<file path="src/rtl/pkt_seq_pkg.sv">
// Shared constants for the receive-side packet sequence checker.
package pkt_seq_pkg;

  // Classification codes reported on chk_code
  localparam logic [3:0] CODE_OK         = 4'd0;
  localparam logic [3:0] CODE_FIRST      = 4'd1;
  localparam logic [3:0] CODE_GAP        = 4'd2;
  localparam logic [3:0] CODE_DUP        = 4'd3;
  localparam logic [3:0] CODE_NEWINT     = 4'd4;
  localparam logic [3:0] CODE_NEWINT_GAP = 4'd5;
  localparam logic [3:0] CODE_INT_SKIP   = 4'd6;
  localparam logic [3:0] CODE_RESYNC     = 4'd7;
  localparam logic [3:0] CODE_BADCH      = 4'd8;

  // Tag layout: {interval number, packet number within interval}
  localparam int INT_MSB = 31;
  localparam int INT_LSB = 16;
  localparam int PKT_MSB = 15;
  localparam int PKT_LSB = 0;

  // Modular differences at or above this are treated as "behind"
  localparam logic [15:0] HALF_RANGE = 16'h8000;

  typedef enum logic {CH_IDLE, CH_TRACK} ch_state_e;

  // Codes that raise the sticky error flag
  function automatic logic is_err_code(input logic [3:0] c);
    return (c == CODE_DUP) || (c == CODE_INT_SKIP) ||
           (c == CODE_RESYNC) || (c == CODE_BADCH);
  endfunction

endpackage

</file>
<file path="src/rtl/pkt_seq_chan.sv">
// One-channel sequence tracker: reference state, classification of the
// incoming tag, and the channel's three saturating statistics counters.
module pkt_seq_chan
  import pkt_seq_pkg::*;
#(
  parameter int CNT_W = 32
) (
  input  logic             clk,
  input  logic             clr_n,
  input  logic             ev_i,
  input  logic             cnt_clr_i,
  input  logic [31:0]      tag_i,
  output logic [3:0]       code_o,
  output logic [15:0]      lost_o,
  output logic [CNT_W-1:0] ok_cnt_o,
  output logic [CNT_W-1:0] lost_cnt_o,
  output logic [CNT_W-1:0] err_cnt_o
);

  localparam logic [CNT_W-1:0] CNT_MAX = {CNT_W{1'b1}};

  ch_state_e        state_q;
  logic [15:0]      exp_int_q, exp_int_d;
  logic [15:0]      exp_pkt_q, exp_pkt_d;
  logic [CNT_W-1:0] ok_q, lost_q, err_q;
  logic [CNT_W-1:0] lost_d;
  logic [CNT_W+16:0] lost_sum;

  logic [15:0] t_int, t_pkt, di, dp;
  assign t_int = tag_i[INT_MSB:INT_LSB];
  assign t_pkt = tag_i[PKT_MSB:PKT_LSB];
  assign di    = t_int - exp_int_q;
  assign dp    = t_pkt - exp_pkt_q;

  // Classify the tag and derive the next expected interval/packet
  always_comb begin
    code_o    = CODE_FIRST;
    lost_o    = '0;
    exp_int_d = t_int;
    exp_pkt_d = t_pkt + 16'd1;
    if (state_q == CH_TRACK) begin
      if (di == 16'd0) begin
        exp_int_d = exp_int_q;
        if (dp == 16'd0) begin
          code_o    = CODE_OK;
          exp_pkt_d = exp_pkt_q + 16'd1;
        end else if (dp < HALF_RANGE) begin
          code_o = CODE_GAP;
          lost_o = dp;
        end else begin
          // late/duplicate packet leaves the reference untouched
          code_o    = CODE_DUP;
          exp_pkt_d = exp_pkt_q;
        end
      end else if (di == 16'd1) begin
        exp_int_d = exp_int_q + 16'd1;
        if (t_pkt == 16'd0) begin
          code_o = CODE_NEWINT;
        end else begin
          code_o = CODE_NEWINT_GAP;
          lost_o = t_pkt;
        end
      end else if (di < HALF_RANGE) begin
        code_o = CODE_INT_SKIP;
      end else begin
        code_o = CODE_RESYNC;
      end
    end
  end

  // Lost-packet accumulate, saturating instead of wrapping
  always_comb begin
    lost_sum = {17'd0, lost_q} + {{(CNT_W+1){1'b0}}, lost_o};
    if (lost_sum > {17'd0, CNT_MAX}) lost_d = CNT_MAX;
    else                             lost_d = lost_sum[CNT_W-1:0];
  end

  // Reference state: leaves IDLE on the first event, only reset returns it
  always_ff @(posedge clk or negedge clr_n) begin
    if (!clr_n) begin
      state_q   <= CH_IDLE;
      exp_int_q <= '0;
      exp_pkt_q <= '0;
    end else if (ev_i) begin
      state_q   <= CH_TRACK;
      exp_int_q <= exp_int_d;
      exp_pkt_q <= exp_pkt_d;
    end
  end

  // Statistics counters; a same-cycle clear discards the event's contribution
  always_ff @(posedge clk or negedge clr_n) begin
    if (!clr_n) begin
      ok_q   <= '0;
      lost_q <= '0;
      err_q  <= '0;
    end else if (cnt_clr_i) begin
      ok_q   <= '0;
      lost_q <= '0;
      err_q  <= '0;
    end else if (ev_i) begin
      if ((code_o == CODE_OK || code_o == CODE_NEWINT) && ok_q != CNT_MAX)
        ok_q <= ok_q + 1'b1;
      lost_q <= lost_d;
      if ((code_o == CODE_DUP || code_o == CODE_INT_SKIP || code_o == CODE_RESYNC) &&
          err_q != CNT_MAX)
        err_q <= err_q + 1'b1;
    end
  end

  assign ok_cnt_o   = ok_q;
  assign lost_cnt_o = lost_q;
  assign err_cnt_o  = err_q;

endmodule

</file>
<file path="config.mk">
export PLATFORM = asap7
export DESIGN_NAME = pkt_seq_chan
export DESIGN_NICKNAME = d
export VERILOG_FILES = /design/src/rtl/pkt_seq_pkg.sv /design/src/rtl/pkt_seq_chan.sv
export SDC_FILE = /design/constraint.sdc
export NUM_CORES = 1
export LEC_CHECK = 0
export BUFFER_PORTS_ARGS = -buffer_cell BUFx4_ASAP7_75t_R
export CAP_MARGIN = 40
export CORE_ASPECT_RATIO = 1.1
export CORE_MARGIN = 2
export CORE_UTILIZATION = 34
export CORNER = BC
export CTS_CLUSTER_SIZE = 40
export DETAILED_ROUTE_END_ITERATION = 7
export PLACE_DENSITY = 0.54
export SLEW_MARGIN = 15
export SYNTH_ARGS = -nofsm -noshare
export SYNTH_HDL_FRONTEND = slang
export SYNTH_SLANG_ARGS = --single-unit
</file>
<file path="constraint.sdc">
# times in ps, capacitances in fF
create_clock -name clk -period 1450 [get_ports clk]
set_input_delay 0 -clock clk [delete_from_list [all_inputs] [get_ports clk]]
set_output_delay 0 -clock clk [all_outputs]
set_load 2 [all_outputs]
</file>
# After elaboration in Yosys (flattened, before gate mapping)
# Index checks and enable logic that the tools add are counted.
# op_classes
n_addsub	8
reduce_logical	16
eq_ne	9
n_mux	29
order_cmp	3
# ops
op	count
$mux W32	9
$mux W16	13
$add A32 B1 Y32 const B	2
$ne A32 B32 Y1 const B	2
$add A16 B1 Y16 const B	3
$logic_not A16 Y1	3
$add A32 B16 Y33	1
$gt A33 B32 Y1 const B	1
$lt A16 B16 Y1 const B	2
$sub A16 B16 Y16	2
$eq A16 B1 Y1 const B	1
$eq A4 B3 Y1 const B	3
$mux W4	3
$reduce_and A2 Y1	4
$reduce_bool A2 Y1	3
$eq A4 B2 Y1 const B	1
$logic_not A4 Y1	1
$ne A4 B2 Y1 const B	1
$logic_or A1 B1 Y1	3
$mux W1	3
$logic_and A1 B1 Y1	2
$mux W2	1
$ne A2 B2 Y1 const B	1
# word_totals
ff_bits	129
elab_cells	71

# Depth between registers and ports, before layout
# Gate-level depths: netlist of the first run.
# logic_depth
depth_word	13
depth_mapped	25

# Worst setup path before layout of the first run
# No wires, ideal clock.
# synth_timing
path_kind	register -> register
start	register exp_int_q[0]
end	register lost_q[12], in the netlist lost_cnt_o[12]
setup_slack_ps	852.2
synth_period_minus_slack_ps	597.8
stages_incl_launch_ff	25
t_arrival_ps	583.0
path_buffers	2
cell_sequence	DFFASRHQNx1 -> OR2x2 -> FAx1 -> INVx1 -> MAJx2 -> OA211x2 -> AOI211x1 -> XOR2x2 -> AND5x1 -> AND4x1 -> BUFx2 -> BUFx3 -> AND2x2 -> AO21x1 -> AND2x2 -> FAx1 -> INVx1 -> MAJx2 -> MAJx2 -> AND5x1 -> OR4x1 -> AND2x4 -> AOI21x1 -> NAND3x1 -> OA211x2
# synth_between
elab_chain_len	10
word_cells_on_any_way	11
# synth_rtl
item	line	source
from (decl)	pkt_seq_chan.sv:23	logic [15:0] exp_int_q, exp_int_d;
from (signal assigned)	pkt_seq_chan.sv:86	exp_int_q <= exp_int_d;
$sub A16 B16 Y16 (*)	pkt_seq_chan.sv:32	assign di = t_int - exp_int_q;
$eq A16 B1 Y1	pkt_seq_chan.sv:55	end else if (di == 16'd1) begin
$mux W16	pkt_seq_chan.sv:55	
$mux W16 (*)	pkt_seq_chan.sv:42	if (di == 16'd0) begin
$mux W16 (*)	pkt_seq_chan.sv:41	if (state_q == CH_TRACK) begin
named net lost_o[0]	pkt_seq_chan.sv:14	output logic [15:0] lost_o,
$add A32 B16 Y33 (*)	pkt_seq_chan.sv:73	lost_sum = {17'd0, lost_q} + {{(CNT_W+1){1'b0}}, lost_o};
$gt A33 B32 Y1	pkt_seq_chan.sv:74	if (lost_sum > {17'd0, CNT_MAX}) lost_d = CNT_MAX;
$mux W32 (*)	pkt_seq_chan.sv:74	
$mux W32 (*)	pkt_seq_chan.sv:101	end else if (ev_i) begin
$mux W32 (*)	pkt_seq_chan.sv:97	end else if (cnt_clr_i) begin
to (signal assigned)	pkt_seq_chan.sv:104	lost_q <= lost_d;
to (decl)	pkt_seq_chan.sv:25	logic [CNT_W-1:0] ok_q, lost_q, err_q;
# Mark *: on every way through the listed nets, which the timed path passes. The rest lies on a longest branch. The select of a mux whose other input is x is not followed.
# A chain may end at the register's enable or synchronous reset.

# Worst setup path in the final report of the first run
# layout_timing
start	register exp_int_q[0]
end	register lost_q[14], in the netlist lost_cnt_o[14]
# layout_between
elab_chain_len	10
word_cells_on_any_way	11
# layout_rtl
item	line
$sub A16 B16 Y16 (*)	pkt_seq_chan.sv:32
$eq A16 B1 Y1	pkt_seq_chan.sv:55
$mux W16	pkt_seq_chan.sv:55
$mux W16 (*)	pkt_seq_chan.sv:42
$mux W16 (*)	pkt_seq_chan.sv:41
$add A32 B16 Y33 (*)	pkt_seq_chan.sv:73
$gt A33 B32 Y1	pkt_seq_chan.sv:74
$mux W32 (*)	pkt_seq_chan.sv:74
$mux W32 (*)	pkt_seq_chan.sv:101
$mux W32 (*)	pkt_seq_chan.sv:97
# Mark *: on every way between the ends. The rest lies on a longest branch, timed or not. The select of a mux whose other input is x is not followed.

==> results of run 1 <==
-- state kept, by name, indices dropped and copies added, names as in the netlist --
name        flops
ok_cnt_o       32
state_q         1
lost_cnt_o     32
exp_pkt_q      16
err_cnt_o      32
exp_int_q      16
-- metrics by stage --
step	cells	total power (µW)	setup slack [ps]	instance area, µm²	hold WS, ps
after detailed placement	1694	220.6	826.9	190.8	23.35
after global placement	1691	219.6	831.7	190.0	23.14
after floorplan	1440	201.6	852.2	175.3	-16.90
after CTS	1841	421.6	820.8	207.2	0.01740
final	1841	418.3	818.7	207.2	3.422
after global routing	1841	432.3	801.1	207.2	1.403
-- cells by family after synthesis --
kind of cell               Yosys count  synth area share [%]
buffers and inverters              210                 6.918
adders and majority gates           25                 2.063
AOI/OAI and AO/OA                  292                 21.41
other                                2               0.05156
DFF                                129                 28.82
xor gates and xnor gates           121                 11.45
and+or+nand+nor                    533                 29.29
-- where the power goes --
part / internal (µW) / total (µW) / switching, µW
sequential: 89.2 / 96.4 / 7.15
clock: 114 / 191 / 77.5
combinational: 64.1 / 131 / 66.5
-- layout make-up --
type / count / area, µm² / area share, %
timing repair buffer: 270 / 24.76 / 11.95
clock buffer: 18 / 5.380 / 2.597
tie: 130 / 5.686 / 2.745
sequential: 129 / 48.90 / 23.60
multi-input combinational: 971 / 108.9 / 52.58
inverter: 137 / 6.007 / 2.900
clock inverter: 14 / 2.493 / 1.203
tap: 172 / 5.016 / 2.421
-- per-layer routing --
| layer | vias up | GRT usage (%) | routed length (µm) |
|---|---|---|---|
| M1 | 5187 | - | - |
| M2 | 7750 | 18.09 | 1849 |
| M3 | 677 | 15.50 | 2219 |
| M4 | 80 | 2.687 | 409 |
| M5 | 0 | 1.739 | 102 |
| M6 | 0 | 0 | 0 |
| M7 | - | 0 | 0 |
-- cells in the final DEF, fill, tap and decap left out, types with 64 or more instances in the layout --
| cell type | netlist | final |
|---|---|---|
| XNOR2x2 | 82 | 82 |
| AND2x2 | 71 | 71 |
| TIEHIx1 | 1 | 129 |
| INVx1 | 137 | 136 |
| NAND2x1 | 114 | 114 |
| BUFx2 | 60 | 115 |
| AND3x1 | 95 | 95 |
| BUFx4 | 0 | 150 |
| DFFASRHQNx1 | 129 | 129 |
| OR3x1 | 64 | 64 |
-- repair_timing --
item / in CTS / in global routing
hold buffers: 115 / 0
endpoints found under the setup margin: 0 / 0
endpoints found under the hold margin: 141 / 0
-- critical path, cell delays in order, from the launching register on --
cell	delay, ps
DFFASRHQNx1	51
OR2x2	23
FAx1	22
INVx1	18
MAJx2	25
OA211x2	26
AOI211x1	17
XOR2x2	28
AND5x1	38
AND4x1	75
AND2x2	27
AO21x1	19
AND2x2	22
FAx1	21
INVx1	18
MAJx2	23
MAJx2	17
AND5x1	29
OR4x1	17
AND2x4	21
AOI21x1	28
NAND3x1	20
OA211x2	22
-- final timing paths --
check | startpoint | cells past startpoint | end
max | exp_int_q[0] | 22 | lost_cnt_o[14]
min | tag_i[0] | 5 | exp_pkt_q[0]
max reg2reg | exp_int_q[0] | 22 | lost_cnt_o[14]
min reg2reg | err_cnt_o[31] | 1 | err_cnt_o[31]
max in group asynchronous | clr_n | 7 | err_cnt_o[1]
min in group asynchronous | clr_n | 6 | exp_pkt_q[3]
==> impl_metrics.ini, run 1 <==
[finish]
final_net_count = 1695
utilization_pct = 42.04
drive_gt1_share_pct = 42.60
diodes = 0
synthToLayoutAreaGrowth_pct = 22.11
fill_cells = 2542

[floorplan]
placeableCoreArea_um2 = 492.8
start_util_pct = 34.43
dieArea_um2 = 693.9
rows = 86
die_y_um = 27.43
die-width_um = 25.30
io_pins = 152

[status]
status = finished clean

[yosys]
synth_top_area_cell = DFFASRHQNx1
synth_cell_types = 49
ys_seq_area_share_pct = 28.82
synth_top_area_share_pct = 28.82
ys_ff_latch = 129
yosys_warnings = 1
synth_ff_type = DFFASRHQNx1
ys_top_cells_by_area = DFFASRHQNx1 29%, XNOR2x2 7.8%, NAND2x1 5.9%, AND3x1 4.9%, OA21x2 3.7%
yosys-top-cells-count = 137 x INVx1, 129 x DFFASRHQNx1, 114 x NAND2x1
synthCells = 1312
synth_most_common_cell = INVx1
netlist_area_um2 = 169.7
async_reset_ff_share_pct = 100.0
syn_avg_cell_area_um2 = 0.1293

[clock_tree]
root_buffer = BUFx8
h-tree-depth = 4
cts_tree = built
clk_pin_slew_ps = 10
clk_latency_ps = 62
cts-buffers-inserted = 17
clkSinkCount = 129
postCtsSetupRepairBufs = 0
max-clock-path-buffers = 2

[placed_design]
io_buffer_count = 150
gp_congestion = 0.5834
post-dp-hpwl_um = 3481

[routing]
finalWirelength_um = 4581
vias = 13694
drt_iter0_drc = 260
drc = 0
vias_per_cell = 7.438
antenna_left = 0
drtPass1Iterations = 4
routedWlPerCell_um = 2.488

[sta]
period_share_pct = 43.54
slew_headroom_pct = 47.54
finalHoldViolCount = 0
worstMarginPinSlew_ps = 167.9
fin_setup_tns_ps = 0
fmax_ghz = 1.584
slew_violations = 0
finalSetupViolCount = 0
rsz0062_at_grt = false
worst_clock_skew_ps = 5.542
fin_crit_ps = 631.3

[worst_hold_path]
hp-class = in -> reg

[setup_path]
r2r_slack_ps = 819
required_ps = 1495
path_max_fanout = 26
endpoint_kind = flip-flop
start_kind = flip-flop
arrival_ps = 676
crit_type = reg -> reg

[grt]
grt_pass1_wl_um = 6938
grt_max_degree = 81
overflow = 0
grt_pass1_vias = 12419
grt.total_usage_pct = 7.816

[power]
p_leak_uw = 0.1251
ir_drop_mv = 1.059
pwr_density_cell_nw_per_um2 = 2019

[flow_run]
maxCapViolCount = 0
Note: power is estimated with default switching activity, not from simulation.
==> run 2, diff against run 1 <==
==> constraint.sdc (replaced) <==
# times in ps, capacitances in fF
create_clock -name clk -period 650 [get_ports clk]
set_input_delay 0 -clock clk [delete_from_list [all_inputs] [get_ports clk]]
set_output_delay 0 -clock clk [all_outputs]
set_load 2 [all_outputs]
==> run 2 against run 1 <==
- non-clock buffer count up 1
- first-iteration DRC count rose by 31%
- final cell count about the same
- clock-buffer cell count grew 1
- sequential power up 120%
- flip-flop and latch count unchanged
- highest routed layer unchanged
- clock skew up 0.70 ps
- fmax rose by 5.8%
- largest cell class unchanged
- design area is 0.18% higher
==> impl_metrics.ini, run 2 (synthesized netlist as in run 1, its figures left out) <==
[routing]
drtPass1Iterations = 4
vias_per_cell = 7.431
wl_m4_um = 393
vias = 13688
antenna_left = 0
drc = 0
finalWirelength_um = 4489
wl_m2_um = 1828
routedWlPerCell_um = 2.437
drt_iter0_drc = 341
route.m3.wl_um = 2162

[sta]
hold_slack_ps = 4.372
slew_headroom_pct = 18.93
rsz0062_at_grt = false
finalHoldViolCount = 0
finalSetupViolCount = 0
period_share_pct = 91.76
fin_crit_ps = 596.5
slew_violations = 0
fin_setup_tns_ps = 0
fmax_ghz = 1.677
worstMarginPinSlew_ps = 259.4
worst_clock_skew_ps = 6.238

[setup_path]
start_kind = flip-flop
required_ps = 695
endpoint_kind = flip-flop
cpMostUsedCell = MAJx2
r2r_slack_ps = 54
slowest_delay_ps = 51
path_max_fanout = 16
crit_type = reg -> reg
crit_chain = OR2x2 > FAx1 > INVx1 > MAJx2 > OA211x2 > AOI211x1 > XOR2x2 > AND5x1 > AND4x2 > OA21x2 > AO21x1 > AND2x2 > FAx1 > INVx1 > MAJx2 > MAJx2 > AND5x1 > OR4x1 > AND2x4 > AOI21x1 > NAND3x1 > OA211x2
arrival_ps = 641
slowest_stage = DFFASRHQNx1

[floorplan]
rows = 86
placeableCoreArea_um2 = 492.8
start_util_pct = 34.43
dieArea_um2 = 693.9
io_pins = 152
die_y_um = 27.43
die-width_um = 25.30

[clock_tree]
h-tree-depth = 4
max-clock-path-buffers = 2
cts-buffers-inserted = 17
postCtsSetupRepairBufs = 0
cts_tree = built
root_buffer = BUFx8
clkSinkCount = 129
hold_buffers = 113
clk_latency_ps = 63
clk_pin_slew_ps = 10

[placed_design]
placed_area_um2 = 191.2
dp.cells = 1696
gp_congestion = 0.5790
io_buffer_count = 150
post-dp-hpwl_um = 3445

[finish]
final_net_count = 1696
diodes = 0
layout_commonest_cell = BUFx4
finalInstanceArea_um2 = 207.5
drive_gt1_share_pct = 42.63
final_cell_mix = 150 x BUFx4, 136 x INVx1, 129 x DFFASRHQNx1, 129 x TIEHIx1, 114 x NAND2x1
instances_no_fill = 1842
synthToLayoutAreaGrowth_pct = 22.34

[power]
pwr_density_cell_nw_per_um2 = 4561
p_leak_uw = 0.1258
power.total_uw = 946.6
ir_drop_mv = 3.459

[grt]
overflow = 0
grt_pass1_wl_um = 6824
grt_max_degree = 92
grt.total_usage_pct = 7.678
grt_pass1_vias = 12211

[status]
status = finished clean

[worst_hold_path]
hp-class = in -> reg

[flow_run]
maxCapViolCount = 0
-- run 2: changes by cell type in the layout (fill, tap and decap cells not counted), sizes merged --
| cell | previous run | this run |
|---|---|---|
| BUF | 288 | 290 |
| CKINVDC | 5 | 4 |
-- run 2: final timing paths --
check                                   start             end  cells after the start
worst max-delay path             exp_int_q[0]  lost_cnt_o[12]                     22
worst min-delay path                tag_i[14]   exp_pkt_q[14]                      5
worst max register to register   exp_int_q[0]  lost_cnt_o[12]                     22
worst min register to register  err_cnt_o[31]   err_cnt_o[31]                      1
max in group asynchronous               clr_n    exp_pkt_q[0]                      7
min in group asynchronous               clr_n  lost_cnt_o[30]                      6
-- run 2: metrics by stage --
step | utilization (%) | worst slack (ps)
floorplan | - | 52.19
global placement | 38.58 | 63.96
detailed placement | 38.80 | 62.52
CTS | 42.10 | 56.34
finish | 42.12 | 53.54
global route | 42.12 | 36.93
-- run 2: area by class of cell --
cell class | count | area, µm²
clock buffers | 19 | 5.715
clock inverters | 13 | 2.202
multi-input cells | 971 | 108.9
repair buffers | 271 | 25.09
flip-flops and latches | 129 | 48.90
tie cells | 130 | 5.686
well taps | 172 | 5.016
fillers | 2527 | 285.2
inverters | 137 | 6.007
-- run 2: routing by layer --
layer / global-route usage [%] / up-vias / part of all wire (%)
M1: - / 5189 / -
M2: 17.81 / 7780 / 41
M3: 15.04 / 636 / 48
M4: 2.610 / 83 / 8.8
M5: 1.953 / 0 / 2.3
M6: 0 / 0 / 0
M7: 0 / - / 0
-- run 2: worst max-delay path: cells and delay by family (launching register included) --
family / cells / cell delay (ps)
XOR/XNOR: 1 / 29
AO/OA/AOI/OAI: 6 / 132
buffers and inverters: 2 / 37
AND/OR/NAND/NOR: 8 / 215
adder cells (fa/ha/maj): 5 / 107
flip-flops: 1 / 51
-- run 2: report_power, final --
group	internal [µW]	switching (µW)	total [µW]
Sequential	199	15.8	215
Combinational	144	147	291
Clock	268	172	441
Total	611	336	947
==> run 3, diff against run 2 <==
--- a/config.mk
+++ b/config.mk
@@ -13,6 +13,7 @@
 export CORNER = BC
 export CTS_CLUSTER_SIZE = 40
 export DETAILED_ROUTE_END_ITERATION = 7
+export GPL_TIMING_DRIVEN = 0
 export PLACE_DENSITY = 0.54
 export SLEW_MARGIN = 15
 export SYNTH_ARGS = -nofsm -noshare
==> run 3 against run 2 <==
- first-iteration DRC count rose by 14%
- critical path type unchanged
- largest power group unchanged
- final cell count up 2.4%
- critical path depth up 2
- fmax shrank 4.5%
- hold slack worse by 2.8 ps
- die area unchanged
- total power is 1.4% lower
- sequential share of layout area down 0.23 points
==> impl_metrics.ini, run 3 (synthesized netlist as in run 1, its figures left out) <==
[routing]
drt_iter0_drc = 389
finalWirelength_um = 4724
drc = 0
routedWlPerCell_um = 2.505
wl_m2_um = 1912
vias = 13979
vias_per_cell = 7.412
wl_m4_um = 387
antenna_left = 0
route.m3.wl_um = 2318
drtPass1Iterations = 4

[floorplan]
placeableCoreArea_um2 = 492.8
die_y_um = 27.43
dieArea_um2 = 693.9
die-width_um = 25.30
start_util_pct = 34.43
io_pins = 152
rows = 86

[finish]
layout_commonest_cell = BUFx2
fill_cells = 2594
diodes = 0
utilization_pct = 42.53
drive_gt1_share_pct = 44.11
final_cell_mix = 159 x BUFx2, 138 x BUFx4, 137 x INVx1
final_net_count = 1741
multi_input_area_um2 = 108.9
instances_no_fill = 1886
seqCellArea_um2 = 48.90
synthToLayoutAreaGrowth_pct = 23.53

[setup_path]
required_ps = 694
crit_type = reg -> reg
endpoint_kind = flip-flop
cpMostUsedCell = MAJx2
crit_chain = OR2x2 > FAx1 > INVx1 > MAJx2 > OA211x2 > AOI211x1 > XOR2x2 > AND5x1 > AND4x2 > BUFx3 > AND2x2 > AO21x1 > AND2x2 > FAx1 > INVx1 > MAJx2 > MAJx2 > AND5x1 > OR4x1 > AND2x4 > AND2x4 > BUFx6f > OR5x1 > OA211x2
arrival_ps = 669
r2r_slack_ps = 25
start_kind = flip-flop
slowest_delay_ps = 47
slowest_stage = AND4x2
path_max_fanout = 17

[sta]
slew_violations = 0
worstMarginPinSlew_ps = 123.9
period_share_pct = 96.10
slew_headroom_pct = 61.27
finalSetupViolCount = 0
finalHoldViolCount = 0
worst_clock_skew_ps = 5.097
fin_crit_ps = 624.6
rsz0062_at_grt = false
fmax_ghz = 1.601

[clock_tree]
max-clock-path-buffers = 2
h-tree-depth = 4
clk_pin_slew_ps = 10
root_buffer = BUFx8
cts-buffers-inserted = 17
cts_tree = built
clkSinkCount = 129
clk_latency_ps = 62

[placed_design]
io_buffer_count = 138
post-dp-hpwl_um = 3734
dp.cells = 1752
gp_congestion = 0.5965

[flow_run]
maxCapViolCount = 0

[grt]
grt_max_degree = 59
grt_pass1_wl_um = 7168
grt_pass1_vias = 12660
overflow = 0
grt.total_usage_pct = 8.128

[power]
p_switching_uw = 327.3
switching_share_pct = 35.05
pwr-share-seq_pct = 22.7
ir_drop_mv = 3.644
pwr_density_cell_nw_per_um2 = 4455
power_frac_comb_pct = 32.1
p_leak_uw = 0.1284
internal-power_uw = 606.3
clock_power_share_pct = 45.2

[worst_hold_path]
hp-class = in -> async

[status]
status = finished clean
## run 3: cell type report
type | count | area share, %
multi-input cells | 971 | 51.98
flip-flops and latches | 129 | 23.33
repair buffers | 244 | 10.71
inverters | 137 | 2.859
clock buffers | 20 | 2.734
tie cells | 130 | 2.713
plain buffers | 72 | 2.706
well taps | 172 | 2.393
clock inverters | 11 | 0.5705
## run 3: power groups by stage
stage,sequential [µW],combinational (µW),clock (µW)
2_1_floorplan,214,235,0
3_3_place_gp,216,280,0
3_5_place_dp,216,282,0
6_report,212,300,422
4_1_cts,212,298,429
5_1_grt,213,313,441
## run 3: what timing repair did
action	4_1_cts	5_1_grt
gates resized for setup	1	0
endpoints found under the hold margin	193	0
pin swaps	1	2
endpoints found under the setup margin	8	17
hold buffers	99	0
setup buffers	2	3
## run 3: layer usage
layer  global-route usage [%]  vias up  part of all wire, %
M1                          -     5278                    -
M2                      18.69     7917                   40
M3                      16.38      701                   49
M4                      2.621       83                  8.2
M5                      1.767        0                  2.2
M6                          0        0                    0
M7                          0        -                    0
## run 3: critical path: cells and delay by family (launching register included)
family	cells	cell delay [ps]
AND/OR/NAND/NOR	10	252
adder cells (fa/ha/maj)	5	110
AO/OA/AOI/OAI	4	85
buffers and inverters	4	79
flip-flops	1	42
XOR/XNOR	1	29
## run 3: worst paths after layout
kind                               startpoint             end  depth (start not counted)
min in group clk                     tag_i[8]    exp_pkt_q[8]                          5
max in group asynchronous               clr_n    exp_pkt_q[0]                          6
worst max register to register   exp_int_q[0]  lost_cnt_o[21]                         24
worst min register to register  err_cnt_o[31]   err_cnt_o[31]                          1
worst min-delay path                    clr_n     ok_cnt_o[7]                          5
worst max-delay path             exp_int_q[0]  lost_cnt_o[21]                         24
## run 3: metrics by stage
stage	instance area (µm²)	hold WS, ps	worst slack, ps	TNS (ps)	power [µW]
floorplan	175.3	-16.90	52.19	0	449.6
global placement	194.4	22.96	-4.473	-8.915	495.8
detailed placement	195.0	10.18	-2.893	-5.012	498.2
CTS	209.4	0.7753	1.928	0	939.0
global route	209.6	0.3390	11.22	0	966.2
finish	209.6	1.524	25.38	0	933.7
